`src/rtl/jk_ubus_master.sv`:
```
// UBUS initiator: takes one local command, runs the address phase and 1/2/4/8 byte
// data beats honouring slave wait_state/error, and returns one registered response.
module jk_ubus_master #(
  parameter int unsigned MAX_WAIT = 16
) (
  input  logic        clk,
  input  logic        reset,
  input  logic        cmd_valid,
  output logic        cmd_ready,
  input  logic [15:0] cmd_addr,
  input  logic [1:0]  cmd_size,
  input  logic        cmd_write,
  input  logic [63:0] cmd_wdata,
  output logic        rsp_valid,
  output logic [63:0] rsp_rdata,
  output logic        rsp_error,
  output logic        rsp_timeout,
  output logic [15:0] addr,
  output logic [1:0]  size,
  output logic        read,
  output logic        write,
  output logic        bip,
  output logic [7:0]  data_out,
  output logic        data_oe,
  input  logic [7:0]  data_in,
  input  logic        wait_state,
  input  logic        error
);

  typedef enum logic [1:0] {S_IDLE, S_ADDR, S_DATA, S_RESP} state_t;

  state_t      state_q, state_d;
  logic [2:0]  beat_q, beat_d;
  logic [7:0]  wait_q, wait_d;
  logic        wr_q, wr_d;
  logic [63:0] wdata_q, wdata_d;
  logic        cmd_ready_q, cmd_ready_d;
  logic        rsp_valid_q, rsp_valid_d;
  logic [63:0] rsp_rdata_q, rsp_rdata_d;
  logic        rsp_error_q, rsp_error_d;
  logic        rsp_timeout_q, rsp_timeout_d;
  logic [15:0] addr_q, addr_d;
  logic [1:0]  size_q, size_d;
  logic        read_q, read_d;
  logic        write_q, write_d;
  logic        bip_q, bip_d;
  logic [7:0]  dout_q, dout_d;
  logic        oe_q, oe_d;
  logic        drive_s;
  logic [2:0]  last_s;

  assign last_s = 3'((4'd1 << size_q) - 4'd1);

  // Next-state and next-output logic; every bus output is computed for the coming cycle.
  always_comb begin
    state_d       = state_q;
    beat_d        = beat_q;
    wait_d        = wait_q;
    wr_d          = wr_q;
    wdata_d       = wdata_q;
    cmd_ready_d   = 1'b0;
    rsp_valid_d   = 1'b0;
    rsp_rdata_d   = rsp_rdata_q;
    rsp_error_d   = rsp_error_q;
    rsp_timeout_d = rsp_timeout_q;
    addr_d        = 16'h0000;
    size_d        = 2'b00;
    read_d        = 1'b0;
    write_d       = 1'b0;
    bip_d         = 1'b0;
    dout_d        = 8'h00;
    oe_d          = 1'b0;
    drive_s       = 1'b0;
    case (state_q)
      S_IDLE: begin
        if (cmd_valid) begin
          state_d       = S_ADDR;
          wr_d          = cmd_write;
          wdata_d       = cmd_wdata;
          addr_d        = cmd_addr;
          size_d        = cmd_size;
          read_d        = ~cmd_write;
          write_d       = cmd_write;
          rsp_rdata_d   = 64'h0;
          rsp_error_d   = 1'b0;
          rsp_timeout_d = 1'b0;
        end else begin
          cmd_ready_d = 1'b1;
        end
      end
      S_ADDR: begin
        state_d = S_DATA;
        beat_d  = 3'd0;
        wait_d  = 8'd0;
        drive_s = 1'b1;
      end
      S_DATA: begin
        if (error) begin
          state_d     = S_RESP;
          rsp_valid_d = 1'b1;
          rsp_error_d = 1'b1;
        end else if (wait_state && (wait_q == 8'(MAX_WAIT - 1))) begin
          state_d       = S_RESP;
          rsp_valid_d   = 1'b1;
          rsp_timeout_d = 1'b1;
        end else if (wait_state) begin
          wait_d  = wait_q + 8'd1;
          drive_s = 1'b1;
        end else begin
          wait_d = 8'd0;
          if (!wr_q) begin
            rsp_rdata_d[{beat_q, 3'b000} +: 8] = data_in;
          end else begin
            rsp_rdata_d = rsp_rdata_q;
          end
          if (beat_q == last_s) begin
            state_d     = S_RESP;
            rsp_valid_d = 1'b1;
          end else begin
            beat_d  = beat_q + 3'd1;
            drive_s = 1'b1;
          end
        end
      end
      S_RESP: begin
        state_d     = S_IDLE;
        cmd_ready_d = 1'b1;
        beat_d      = 3'd0;
        wait_d      = 8'd0;
      end
      default: begin
        state_d     = S_IDLE;
        cmd_ready_d = 1'b1;
      end
    endcase
    // Data-phase drive for the beat presented next cycle (beat_d is final here).
    if (drive_s) begin
      addr_d = addr_q;
      size_d = size_q;
      bip_d  = (beat_d != last_s);
      oe_d   = wr_q;
      dout_d = wr_q ? wdata_q[{beat_d, 3'b000} +: 8] : 8'h00;
    end else begin
      oe_d = oe_d;
    end
  end

  // State and registered-output update; reset aborts any transfer without a response.
  always_ff @(posedge clk or posedge reset) begin
    if (reset) begin
      state_q       <= S_IDLE;
      beat_q        <= 3'd0;
      wait_q        <= 8'd0;
      wr_q          <= 1'b0;
      wdata_q       <= 64'h0;
      cmd_ready_q   <= 1'b1;
      rsp_valid_q   <= 1'b0;
      rsp_rdata_q   <= 64'h0;
      rsp_error_q   <= 1'b0;
      rsp_timeout_q <= 1'b0;
      addr_q        <= 16'h0000;
      size_q        <= 2'b00;
      read_q        <= 1'b0;
      write_q       <= 1'b0;
      bip_q         <= 1'b0;
      dout_q        <= 8'h00;
      oe_q          <= 1'b0;
    end else begin
      state_q       <= state_d;
      beat_q        <= beat_d;
      wait_q        <= wait_d;
      wr_q          <= wr_d;
      wdata_q       <= wdata_d;
      cmd_ready_q   <= cmd_ready_d;
      rsp_valid_q   <= rsp_valid_d;
      rsp_rdata_q   <= rsp_rdata_d;
      rsp_error_q   <= rsp_error_d;
      rsp_timeout_q <= rsp_timeout_d;
      addr_q        <= addr_d;
      size_q        <= size_d;
      read_q        <= read_d;
      write_q       <= write_d;
      bip_q         <= bip_d;
      dout_q        <= dout_d;
      oe_q          <= oe_d;
    end
  end

  assign cmd_ready   = cmd_ready_q;
  assign rsp_valid   = rsp_valid_q;
  assign rsp_rdata   = rsp_rdata_q;
  assign rsp_error   = rsp_error_q;
  assign rsp_timeout = rsp_timeout_q;
  assign addr        = addr_q;
  assign size        = size_q;
  assign read        = read_q;
  assign write       = write_q;
  assign bip         = bip_q;
  assign data_out    = dout_q;
  assign data_oe     = oe_q;

endmodule

```
`config.mk`:
```
export PLATFORM = asap7
export DESIGN_NAME = jk_ubus_master
export DESIGN_NICKNAME = d
export VERILOG_FILES = /design/src/rtl/jk_ubus_master.sv
export SDC_FILE = /design/constraint.sdc
export NUM_CORES = 1
export LEC_CHECK = 0
export BUFFER_PORTS_ARGS = -buffer_cell BUFx2_ASAP7_75t_R
export CAP_MARGIN = 20
export CORE_ASPECT_RATIO = 0.9
export CORE_MARGIN = 1
export CORE_UTILIZATION = 40
export CORNER = TC
export DETAILED_ROUTE_END_ITERATION = 8
export MAX_ROUTING_LAYER = M5
export PLACE_DENSITY = 0.73
export SETUP_SLACK_MARGIN = 50.0
export SLEW_MARGIN = 5
export SYNTH_ARGS = -nofsm -noshare
export SYNTH_HDL_FRONTEND = slang
export SYNTH_SLANG_ARGS = --single-unit
```
`constraint.sdc`:
```
# times in ps, capacitances in fF
create_clock -name clk -period 1750 [get_ports clk]
set_clock_uncertainty 15 [all_clocks]
set_input_delay 350 -clock clk [delete_from_list [all_inputs] [get_ports clk]]
set_output_delay 350 -clock clk [all_outputs]
set_load 2 [all_outputs]
```
**Word level (Yosys, flattened, before mapping)**

Cells that the tools add are included.
Widths: inputs -> output; s select.

- Register bits after elaboration: 176
- Bits of input ports: 96
- Output and inout bits: 98

- Add/subtract/negate cells: 4
- Equal/unequal tests: 15
- Shift operators: 4
- Multiplexer cells: 52
- Bitwise logic cells: 1
- Reduce and logical (&&, ||, !) cells: 11

Operator list:

| kind | number |
|---|---|
| $mux 64 | 5 |
| $pmux 64 s2 | 1 |
| $bwmux 64 | 1 |
| $shift 8x8->64 const A | 1 |
| $shiftx 64x7->8 | 1 |
| $shiftx 8x8->64 | 1 |
| $mux 8 | 5 |
| $mux 16 | 2 |
| $mux 1 | 20 |
| $pmux 8 s2 | 1 |
| $mux 2 | 7 |
| $ne 2x2->1 const B | 7 |
| $mux 3 | 4 |
| $reduce_and 3->1 | 3 |
| $add 8x1->8 const B | 1 |
| $eq 8x4->1 const B | 1 |
| $ne 4x4->1 const B | 2 |
| $neg 6->8 | 1 |
| $pmux 1 s2 | 4 |
| $pmux 2 s4 | 1 |
| $pmux 3 s2 | 1 |
| $reduce_and 6->1 | 1 |
| $eq 2x2->1 const B | 2 |
| $reduce_and 4->1 | 1 |
| 12 further kinds | 13 |

**Depth between registers and ports, before layout**

Gate-level depths: netlist (run 1).

- Depth in word-level cells: 11
- Depth in mapped cells: 11

**Worst setup path after synthesis (run 1)**

Ideal clock, no wire load.

- Path kind: input-to-reg
- Start point: in error
- End point: reg dout_q[0] (netlist: data_out[0])
- Library setup time: 19.6 ps
- Arrival time: 599.9 ps
- Data required time: 1715.4 ps
- Path slack: 1115.5 ps
- Stages on the path: 10
- Buffers on the path: 2
- Cell sequence: BUFx2 -> INVx1 -> AND5x1 -> AND4x1 -> AO21x2 -> INVx3 -> BUFx12f -> AO21x1 -> OAI22x1 -> OA211x2

- Cells in the longest elaborated chain, start to end: 5
- Elaborated cells between the ends (all ways): 7
- Classes of those cells: 1 x shift; 6 x mux

Ends and longest elaborated chain:

| element | RTL line | source |
|---|---|---|
| start, declared | 27 | `input logic error` |
| $mux 3 | 98 | `if (error) begin` |
| $pmux 3 s2 | 74 | `case (state_q)` |
| via beat_d[1] | 33 | `logic [2:0] beat_q, beat_d;` |
| $shiftx 64x7->8 | 142 | `dout_d = wr_q ? wdata_q[{beat_d, 3'b000} +: 8] : 8'h00;` |
| $mux 8 | 142 |  |
| $mux 8 | 137 | `if (drive_s) begin` |
| via dout_d[0] | 47 | `logic [7:0] dout_q, dout_d;` |
| end signal, assigned | 184 | `dout_q <= dout_d;` |
| end, declared | 47 |  |

The timed path passes the listed nets, and every way through them passes these cells.
A chain may end at the register's enable or synchronous reset.

**Worst setup path in the final report (run 1)**

- Start point: in wait_state
- End point: reg bip_q (netlist: bip)

- Cells in the longest elaborated chain, start to end: 6
- Elaborated cells between the ends (all ways): 11
- Classes of those cells: 1 x eq/ne; 9 x mux; 1 x reduce/logical

Ends and longest elaborated chain:

| element | RTL line | source |
|---|---|---|
| start, declared | 26 | `input logic wait_state,` |
| $mux 3 / $logic_and 1x1->1 (equally long branches) | 106, 102 |  |
| $mux 3 | 102 | `end else if (wait_state && (wait_q == 8'(MAX_WAIT - 1))) begin` |
| $mux 3 | 98 |  |
| $pmux 3 s2 | 74 |  |
| $ne 3x3->1 | 140 | `bip_d = (beat_d != last_s);` |
| $mux 1 * | 137 |  |
| via bip_d | 46 | `logic bip_q, bip_d;` |
| end signal, assigned | 183 | `bip_q <= bip_d;` |
| end, declared | 46 |  |

Mark *: on every way through the listed nets, which the timed path passes. The rest lies on a longest branch.

==> metrics.yaml, run 1 <==
hold-path-endpoint: "wr_q$_DFFE_PP0P_"
stdcell_count: 1239
die_h_um: 18.40
ios: 194
cp.required_ps: 1795
synth.avg_cell_area_um2: 0.1577
criticalPathCategory: "input port to flip-flop"
min_path_type: "flip-flop to flip-flop"
synthFlopType: "DFFASRHQNx1"
num_vias: 8503
setup_viol: 0
overflow: 0
synth-seq-cells: 176
min_path_cells: 1
cts_hold_buf: 0
wire_per_inst_um: 2.174
syn_area_um2: 119.6
rsz0062_at_grt: "false"
ys_seq_area_share_pct: 55.80
grt_max_degree: 105
die_area_um2: 372.1
fin_setup_tns_ps: 0
synthTopCellsByArea: "DFFASRHQNx1 56%, OA21x2 6.6%, NAND2x1 6.4%"
drive_above_1_share_pct: 32.35
regToRegStartpoint: "state_q[0]$_DFFE_PP0P_"
m2_length_um: 1011
drt_iter0_markers: 306
dp_cells: 1207
coreArea_um2: 293.9
grt_pass1_wl_um: 4121
register_area_um2: 66.72
path_max_fanout: 35
die_w_um: 20.22
dr_wl_m3_um: 1254
r2r_cells: 6
relSlewSlack_pct: 16.75
clk_latency_ps: 87
synth_comb_area_leader: "compound AO/OA/AOI/OAI gates"
period_share_pct: 37.88
portBuffers: 193
cts_resized: 0
start_util_pct: 40.67
cts_tree: "built"
drc: 0
synthXorXnorAreaFrac_pct: 0.9390
final_util_pct: 50.21
place_congestion: 0.5994
synth_compound_area_share_pct: 21.55
rr_endpoint: "wdata_q[25]$_DFFE_PP0P_"
fin_total_pwr_mw: 0.4414
yosys_warnings: 1
cts_htree_levels: 4
reg2reg_setup_slack_ps: 1202
synth_top_cell_by_area: "DFFASRHQNx1"
max_slew.worst_pin.slew_ps: 266.4
power_per_cell_area_nw_per_um2: 2990
fmax_mhz: 1508
rows: 60
grtUsageTotal_pct: 11.34
multi_input_area_um2: 43.24
synthArstFlopShare_pct: 100.0
grt_pass1_vias: 7633
place.detailed.hpwl_um: 1949
cap_violations: 0
finalNetCount: 1202
first_pass_iters: 4
final_hold_viol_count: 0
outcome: "finished, final reports clean"
wirelength_um: 2694
clk_path_buf_depth: 2
synth_most_common_cell: "DFFASRHQNx1"
crit_arrival_ps: 708
diodes: 0
clk_pin_slew_worst_paths_ps: 18
cts_buffers: 17
syn_to_final_growth_pct: 23.45
synthSimpleGateAreaFrac_pct: 13.68
clockRootBuffer: "BUFx4"
drt-vias-per-instance: 6.863
period_minus_slack_ps: 662.9
ir_drop_uv: 806.9
p_leak_nw: 100.8
ys_types: 39
slew_violations: 0
fill_cells: 1481
cts_setup_buffers: 0
crit_path_start_kind: "input port"
netlist.area_leader.share_pct: 55.80
drtAntennaViolNets: 0
endpoint_kind: "flip-flop"
hold_start: "wr_q$_DFFE_PP0P_"
ys_top_cells_by_count: "176 x DFFASRHQNx1, 117 x INVx1, 87 x NAND2x1"
clock_sinks: 176
synth_fa_ha_area_share_pct: 0
wl_m4_um: 344
syn_inst: 758
==> worst max path at each step <==
stage | start | endpoint
finish | wait_state | bip$_DFF_PP0_
global route | wait_state | data_out[6]$_DFF_PP0_
CTS | wait_state | bip$_DFF_PP0_
detailed placement | wait_state | bip$_DFF_PP0_
global placement | wait_state | bip$_DFF_PP0_
floorplan | reset | cmd_ready$_DFF_PP1_
==> cells by family after synthesis <==
group / Yosys count
AO/OA/AOI/OAI: 231
XOR/XNOR: 7
buffers and inverters: 163
flip-flops: 176
other: 1
AND/OR/NAND/NOR: 180
==> stage by stage <==
step / hold WS, ps / setup WS (ps) / area (um^2)
6_report: 48.57 / 1087 / 147.6
5_1_grt: 53.14 / 1085 / 147.6
4_1_cts: 49.58 / 1100 / 147.6
3_5_place_dp: 50.06 / 1016 / 141.0
3_3_place_gp: 47.87 / 1018 / 141.0
2_1_floorplan: 44.46 / 716.2 / 127.2
==> critical path, stage by stage <==
cell	delay, ps
BUFx2	25
NOR2x1	19
AND3x1	28
NAND3x1	28
OA21x2	87
INVx5	64
XNOR2x2	44
OA21x2	21
OA211x2	24
==> flip-flops by register name (all words and copies together) (netlist names) <==
register     flops
addr            16
beat_q           3
bip              1
cmd_ready        1
data_oe          1
data_out         8
read             1
rsp_error        1
rsp_rdata       64
rsp_timeout      1
rsp_valid        1
size             2
state_q          2
wait_q           8
wdata_q         64
wr_q             1
write            1
==> placed cells by master, fill, tap and decap left out, types with 4 or more instances in the layout <==
cell type / instances
AND2x2: 28
AND3x1: 16
AND4x1: 4
AO21x1: 35
AO221x1: 8
AO22x1: 18
AO32x1: 50
AOI21x1: 18
BUFx10: 19
BUFx2: 194
CKINVDCx5p33: 4
DFFASRHQNx1: 176
INVx1: 116
NAND2x1: 87
NOR2x1: 23
OA211x2: 9
OA21x2: 77
OAI21x1: 4
OAI22x1: 9
OR3x1: 5
OR4x1: 4
TIEHIx1: 176
XNOR2x2: 4
==> layout make-up <==
cell class                 instances  share of cell area [%]
tap                              120                   2.371
timing repair buffer             197                   9.809
sequential                       176                   45.20
tie                              176                   5.216
inverter                         120                   3.655
multi-input combinational        418                   29.30
clock inverter                    11                   1.699
clock buffer                      21                   2.746
==> routing by layer <==
metal,global-route usage [%],vias up,part of all wire [%]
M1,-,3081,-
M2,21.43,4687,38
M3,16.48,639,47
M4,2.686,96,13
M5,2.262,0,3.1
M6,-,0,0
M7,-,-,0
==> report_power, final <==
part | switching [mW] | total [mW] | internal (mW)
Combinational | 0.0863 | 0.168 | 0.0820
Clock | 0.0507 | 0.103 | 0.0522
Sequential | 0.0281 | 0.170 | 0.142
Total | 0.165 | 0.441 | 0.276
(Power assumes the default switching activity.)
==> run 2, diff against run 1 <==
clock period = 684 ps   (was 1750 ps; I/O delays follow)
==> run 2 against run 1 <==
Count of clock-buffer cells in the layout decreased by 3; register-to-register slack got worse by 1000 ps; core utilization increased by 0.30 points; critical path type is now flip-flop to flip-flop; largest power group is now combinational logic; highest routed layer unchanged.
==> metrics.yaml, run 2 (synthesis gave the netlist of run 1 again) <==
clk_path_buf_depth: 2  # unchanged
cap_violations: 0  # unchanged
slew_violations: 0  # unchanged
drt_iter0_markers: 272  # -11%
hold_start: "wr_q$_DFFE_PP0P_"
ios: 194  # unchanged
combPwrFrac_pct: 39.1  # +1.0 points
crit_path_start: "beat_q[0]$_DFF_PP0_"
clkPwrFrac_pct: 22.6  # -0.7 points
clockRootBuffer: "BUFx4"
place.detailed.hpwl_um: 1990  # +2.1%
path_max_fanout: 35  # unchanged
endpoint_kind: "flip-flop"
path_cells: "XOR2x2 -> OR4x1 -> NAND3x1 -> OA21x2 -> INVx5 -> XNOR2x2 -> OA21x2 -> OA211x2"
max_slew.worst_pin.slew_ps: 264.9  # -1.507 ps
p_leak_nw: 101.7  # +0.89%
period_share_pct: 75.59
die_area_um2: 372.1  # unchanged
overflow: 0  # unchanged
cts_setup_buffers: 0  # unchanged
period_minus_slack_ps: 517.1
finalInstanceArea_um2: 148.5  # +0.60%
start_util_pct: 40.67  # unchanged
p_int_mw: 0.6958  # +150%
drtAntennaViolNets: 0  # unchanged
fmax_mhz: 1934
die_h_um: 18.40  # unchanged
regToRegStartpoint: "beat_q[0]$_DFF_PP0_"
fin_setup_tns_ps: 0  # unchanged
drive_above_1_share_pct: 32.65  # +0.30 points
coreArea_um2: 293.9  # unchanged
grt_pass1_vias: 7693  # +0.79%
first_pass_iters: 4  # unchanged
mostFrequentLayoutCell: "BUFx2"
outcome: "finished, final reports clean"
ir_drop_uv: 2473  # +210%
final_cell_mix: "194 x BUFx2, 176 x DFFASRHQNx1, 176 x TIEHIx1"
crit_arrival_ps: 567  # -141 ps
p_switching_mw: 0.4316  # +160%
switching_share_pct: 38.28  # +0.88 points
worst_path_most_repeated_cell: "OA21x2"
setup_viol: 0  # unchanged
power_per_cell_area_nw_per_um2: 7594  # +150%
die_w_um: 20.22  # unchanged
cts_resized: 0  # unchanged
num_vias: 8588  # +1.0%
cpPeakStageDelay_ps: 95  # +8 ps
clk_pin_slew_worst_paths_ps: 19  # about the same
cts_tree: "built"
place_congestion: 0.5989  # about the same
criticalPathCategory: "flip-flop to flip-flop"
p_seq_share_pct: 38.3  # -0.2 points
clock_sinks: 176  # unchanged
drt-vias-per-instance: 6.904  # +0.59%
cts_hold_buf: 0  # unchanged
diodes: 0  # unchanged
hold_ws_ps: 47.67  # -0.8993 ps
dpl_cell_area_um2: 141.7  # +0.49%
portBuffers: 193  # unchanged
rows: 60  # unchanged
finalNetCount: 1207  # +0.42%
final_hold_viol_count: 0  # unchanged
min_path_type: "flip-flop to flip-flop"
grtUsageTotal_pct: 11.48  # +0.14 points
cts_htree_levels: 4  # unchanged
drc: 0  # unchanged
wire_per_inst_um: 2.171  # -0.14%
cts_buffers: 17  # unchanged
crit_family: "compound AO/OA/AOI/OAI gates"
wirelength_um: 2701  # +0.26%
syn_to_final_growth_pct: 24.20
relSlewSlack_pct: 17.22  # +0.47 points
cp.required_ps: 734  # -1061 ps
clk_latency_ps: 87  # about the same
path_buf_inv: 1  # -1
crit_path_start_kind: "flip-flop"
grt_pass1_wl_um: 4162  # +0.99%
crit_slowest_cell: "DFFASRHQNx1"
grt_max_degree: 105  # unchanged
rsz0062_at_grt: "false"
## run 2: cell types whose count changed in the layout (fill, tap and decap cells not counted), moves of 2 or more
cell / previous run / this run
INVx5: 1 / 3
INVx6: 2 / 0
CKINVDCx6p67: 1 / 4
BUFx3: 3 / 6
## run 2: power groups by stage
stage / logic (mW) / registers (mW) / clock network [mW]
detailed placement: 0.440 / 0.438 / 0
global route: 0.462 / 0.437 / 0.265
CTS: 0.441 / 0.432 / 0.257
finish: 0.441 / 0.432 / 0.255
floorplan: 0.388 / 0.421 / 0
global placement: 0.435 / 0.439 / 0
## run 2: metrics by stage
step	worst slack, ps	total power [mW]	util [%]	instances
after floorplan	196.6	0.8085	-	933
after global placement	171.1	0.8745	48.21	1212
after detailed placement	162.9	0.8784	48.21	1212
after CTS	170.4	1.130	50.52	1244
after global routing	152.5	1.164	50.52	1244
final	166.9	1.128	50.52	1244
## run 2: routing by layer
| metal | vias up | track usage, % | wire (um) |
|---|---|---|---|
| M4 | 122 | 2.707 | 328 |
| M2 | 4710 | 21.71 | 1012 |
| M3 | 665 | 16.48 | 1261 |
| M1 | 3091 | - | - |
| M5 | 0 | 2.568 | 98 |
| M6 | 0 | - | 0 |
| M7 | - | - | 0 |
## run 2: final timing paths
path | end | slack [ps] | cells past startpoint
min in group asynchronous | rsp_rdata[10]$_DFFE_PP0P_ | 66 | 2
worst max register to register | bip$_DFF_PP0_ | 167 | 8
worst min-delay path | wr_q$_DFFE_PP0P_ | 48 | 1
worst min register to register | wr_q$_DFFE_PP0P_ | 48 | 1
worst max-delay path | bip$_DFF_PP0_ | 167 | 8
max in group asynchronous | read$_DFF_PP0_ | 409 | 3
## run 2: final cells by class
cell class | count | area (um^2)
multi-input combinational | 418 | 43.24
clock buffer | 18 | 3.441
fill | 1516 | 145.5
timing repair buffer | 202 | 15.15
inverter | 120 | 5.409
tap | 120 | 3.499
clock inverter | 14 | 3.324
sequential | 176 | 66.72
tie | 176 | 7.698
==> run 3, diff against run 2 <==
ABC_AREA = 1   (was default)
PLACE_DENSITY = 0.72   (was 0.73)
clock period = 480 ps   (was 684 ps; I/O delays follow)
==> run 3 against run 2 <==
Via count grew 0.50%; final area grew 3.1%; sequential power rose by 43%; core utilization decreased by 0.35 points; power up 52%; critical path type unchanged; critical endpoint is now data_out[1]$_DFF_PP0_; largest cell class unchanged.
==> metrics.yaml, run 3 <==
outcome: "finished, final reports clean"
switching_share_pct: 40.88  # +2.6 points
p_leak_nw: 100.5  # -1.2%
syn_inst: 826  # +9.0%
wire_per_inst_um: 2.062  # -5.0%
num_vias: 8631  # +0.50%
dp_slack_ps: 60.67  # -102.3 ps
start_util_pct: 40.64  # about the same
drt_iter0_markers: 231  # -15%
finalInstanceArea_um2: 153.0  # +3.1%
diodes: 0  # unchanged
power_per_cell_area_nw_per_um2: 11180  # +47%
min_path_type: "input port to flip-flop"
crit_path_start_kind: "flip-flop"
rows: 61  # +1.7%
max_slew.worst_pin.slew_ps: 271.8  # +6.848 ps
ys_seq_area_share_pct: 53.82  # -2.0 points
path_max_fanout: 12  # -66%
first_pass_iters: 4  # unchanged
cp.required_ps: 529  # -204 ps
setup_ws_ps: 71.24  # -95.71 ps
place.detailed.hpwl_um: 2053  # +3.2%
cts_hold_buf: 0  # unchanged
die_w_um: 20.56  # +1.7%
grt_pass1_wl_um: 4266  # +2.5%
synth.avg_cell_area_um2: 0.1501  # -4.8%
final_hold_viol_count: 0  # unchanged
endpoint_kind: "flip-flop"
dp_cells: 1288  # +6.3%
criticalPathCategory: "flip-flop to flip-flop"
drtAntennaViolNets: 0  # unchanged
cap_violations: 0  # unchanged
hold_ws_ps: 9.400  # -38.27 ps
synth_most_common_cell: "DFFASRHQNx1"
final_cell_mix: "197 x BUFx2, 176 x DFFASRHQNx1, 176 x TIEHIx1"
fill_cells: 1595  # +5.2%
syn_to_final_growth_pct: 23.44
cts_tree: "built"
combPwrFrac_pct: 43.3  # +4.2 points
rsz0062_at_grt: "false"
ys_types: 29  # -26%
ir_drop_uv: 3464  # +40%
drc: 0  # unchanged
grt_max_degree: 149  # +42%
grtUsageTotal_pct: 11.41  # -0.066 points
coreArea_um2: 305.1  # +3.8%
ios: 194  # unchanged
cts_buffers: 17  # unchanged
cts_htree_levels: 4  # unchanged
clkPwrFrac_pct: 20.6  # -2.0 points
wirelength_um: 2726  # +0.93%
fmax_mhz: 2446  # +26%
clk_path_buf_depth: 2  # unchanged
ys_top_cells_by_count: "176 x DFFASRHQNx1, 145 x INVx1, 112 x NOR2x1"
dpl_cell_area_um2: 147.5  # +4.1%
drive_above_1_share_pct: 24.00  # -8.7 points
synth_top_cell_by_area: "DFFASRHQNx1"
final_util_pct: 50.16  # -0.35 points
period_minus_slack_ps: 408.8  # -108.3 ps
drt-vias-per-instance: 6.529  # -5.4%
clk_latency_ps: 87  # about the same
overflow: 0  # unchanged
stdcell_count: 1322  # +6.3%
slew_violations: 0  # unchanged
setup_viol: 0  # unchanged
fin_setup_tns_ps: 0  # unchanged
clk_pin_slew_worst_paths_ps: 17  # -2 ps
hold_start: "cmd_write"
p_int_mw: 1.012  # +45%
portBuffers: 193  # unchanged
netlist.area_leader.share_pct: 53.82  # -2.0 points
die_h_um: 18.70  # +1.6%
crit_arrival_ps: 458  # -109 ps
mostFrequentLayoutCell: "BUFx2"
grt_pass1_vias: 7857  # +2.1%
yosys_warnings: 1  # unchanged
synth-seq-cells: 176  # unchanged
period_share_pct: 85.16  # +9.6 points
synthFlopType: "DFFASRHQNx1"
place_congestion: 0.6157  # +2.8%
crit_path_start: "beat_q[0]$_DFF_PP0_"
synthTopCellsByArea: "DFFASRHQNx1 54%, NOR2x1 7.9%, AO21x1 6.9%"
synthArstFlopShare_pct: 100.0  # unchanged
relSlewSlack_pct: 15.08  # -2.1 points
fin_total_pwr_mw: 1.711  # +52%
p_seq_share_pct: 36.2  # -2.1 points
syn_area_um2: 124.0  # +3.7%
clock_sinks: 176  # unchanged
die_area_um2: 384.4  # +3.3%
clockRootBuffer: "BUFx4"
p_switching_mw: 0.6996  # +62%
regToRegStartpoint: "beat_q[0]$_DFF_PP0_"
finalNetCount: 1283  # +6.3%
-- run 3: cells by family (layout without fill, tap and decap cells) --
| kind of cell | count (synthesis) | after routing | share of synthesized area [%] |
|---|---|---|---|
| buffers and inverters | 188 | 387 | 7.868 |
| AND/OR/NAND/NOR | 202 | 202 | 15.17 |
| XOR/XNOR | 8 | 8 | 1.047 |
| flip-flops | 176 | 176 | 53.82 |
| other | 1 | 176 | 0.03528 |
| AO/OA/AOI/OAI | 251 | 251 | 22.06 |
-- run 3: final timing paths --
path                                           end  slack, ps  depth (start not counted)
max in group asynchronous      size[1]$_DFFE_PP0N_        263                          3
max                          data_out[1]$_DFF_PP0_         71                         11
min                                 read$_DFF_PP0_          9                          2
min reg2reg                  wait_q[2]$_DFFE_PP0P_         44                          1
min in group asynchronous  wdata_q[40]$_DFFE_PP0P_         13                          2
max reg2reg                  data_out[1]$_DFF_PP0_         71                         11
-- run 3: layout make-up --
cell class | count | area (um^2) | area share, %
clock buffer | 23 | 4.068 | 2.658
clock inverter | 9 | 1.298 | 0.8479
inverter | 148 | 6.590 | 4.306
multi-input combinational | 461 | 47.46 | 31.01
sequential | 176 | 66.72 | 43.60
tap | 122 | 3.558 | 2.325
tie | 176 | 7.698 | 5.030
timing repair buffer | 207 | 15.64 | 10.22
-- run 3: worst max-delay path: stages (launching register included) --
cell	delay (ps)
DFFASRHQNx1	93
INVx2	39
NOR2x1	21
OAI21x1	19
OAI21x1	24
OA21x2	35
NOR2x2	32
BUFx3	47
OAI21x1	19
OAI21x1	15
OAI21x1	12
NOR2x1	13
-- run 3: power groups by stage --
stage	clock network (mW)	registers, mW	logic (mW)
after global placement	0	0.628	0.730
final	0.352	0.619	0.741
after floorplan	0	0.598	0.641
after detailed placement	0	0.628	0.737
after global routing	0.369	0.626	0.781
after CTS	0.355	0.621	0.739
-- run 3: repair_timing --
action | in CTS | in global routing
gates resized for setup | 0 | 0
setup endpoints to repair | 0 | 7
setup buffers | 0 | 2
-- run 3: per-layer routing --
layer | global-route usage [%] | wire (um) | vias up
M1 | - | - | 3206
M5 | 2.669 | 117 | 0
M6 | - | 0 | 0
M4 | 2.783 | 325 | 118
M2 | 21.81 | 1077 | 4705
M3 | 16.00 | 1206 | 602
M7 | - | 0 | -
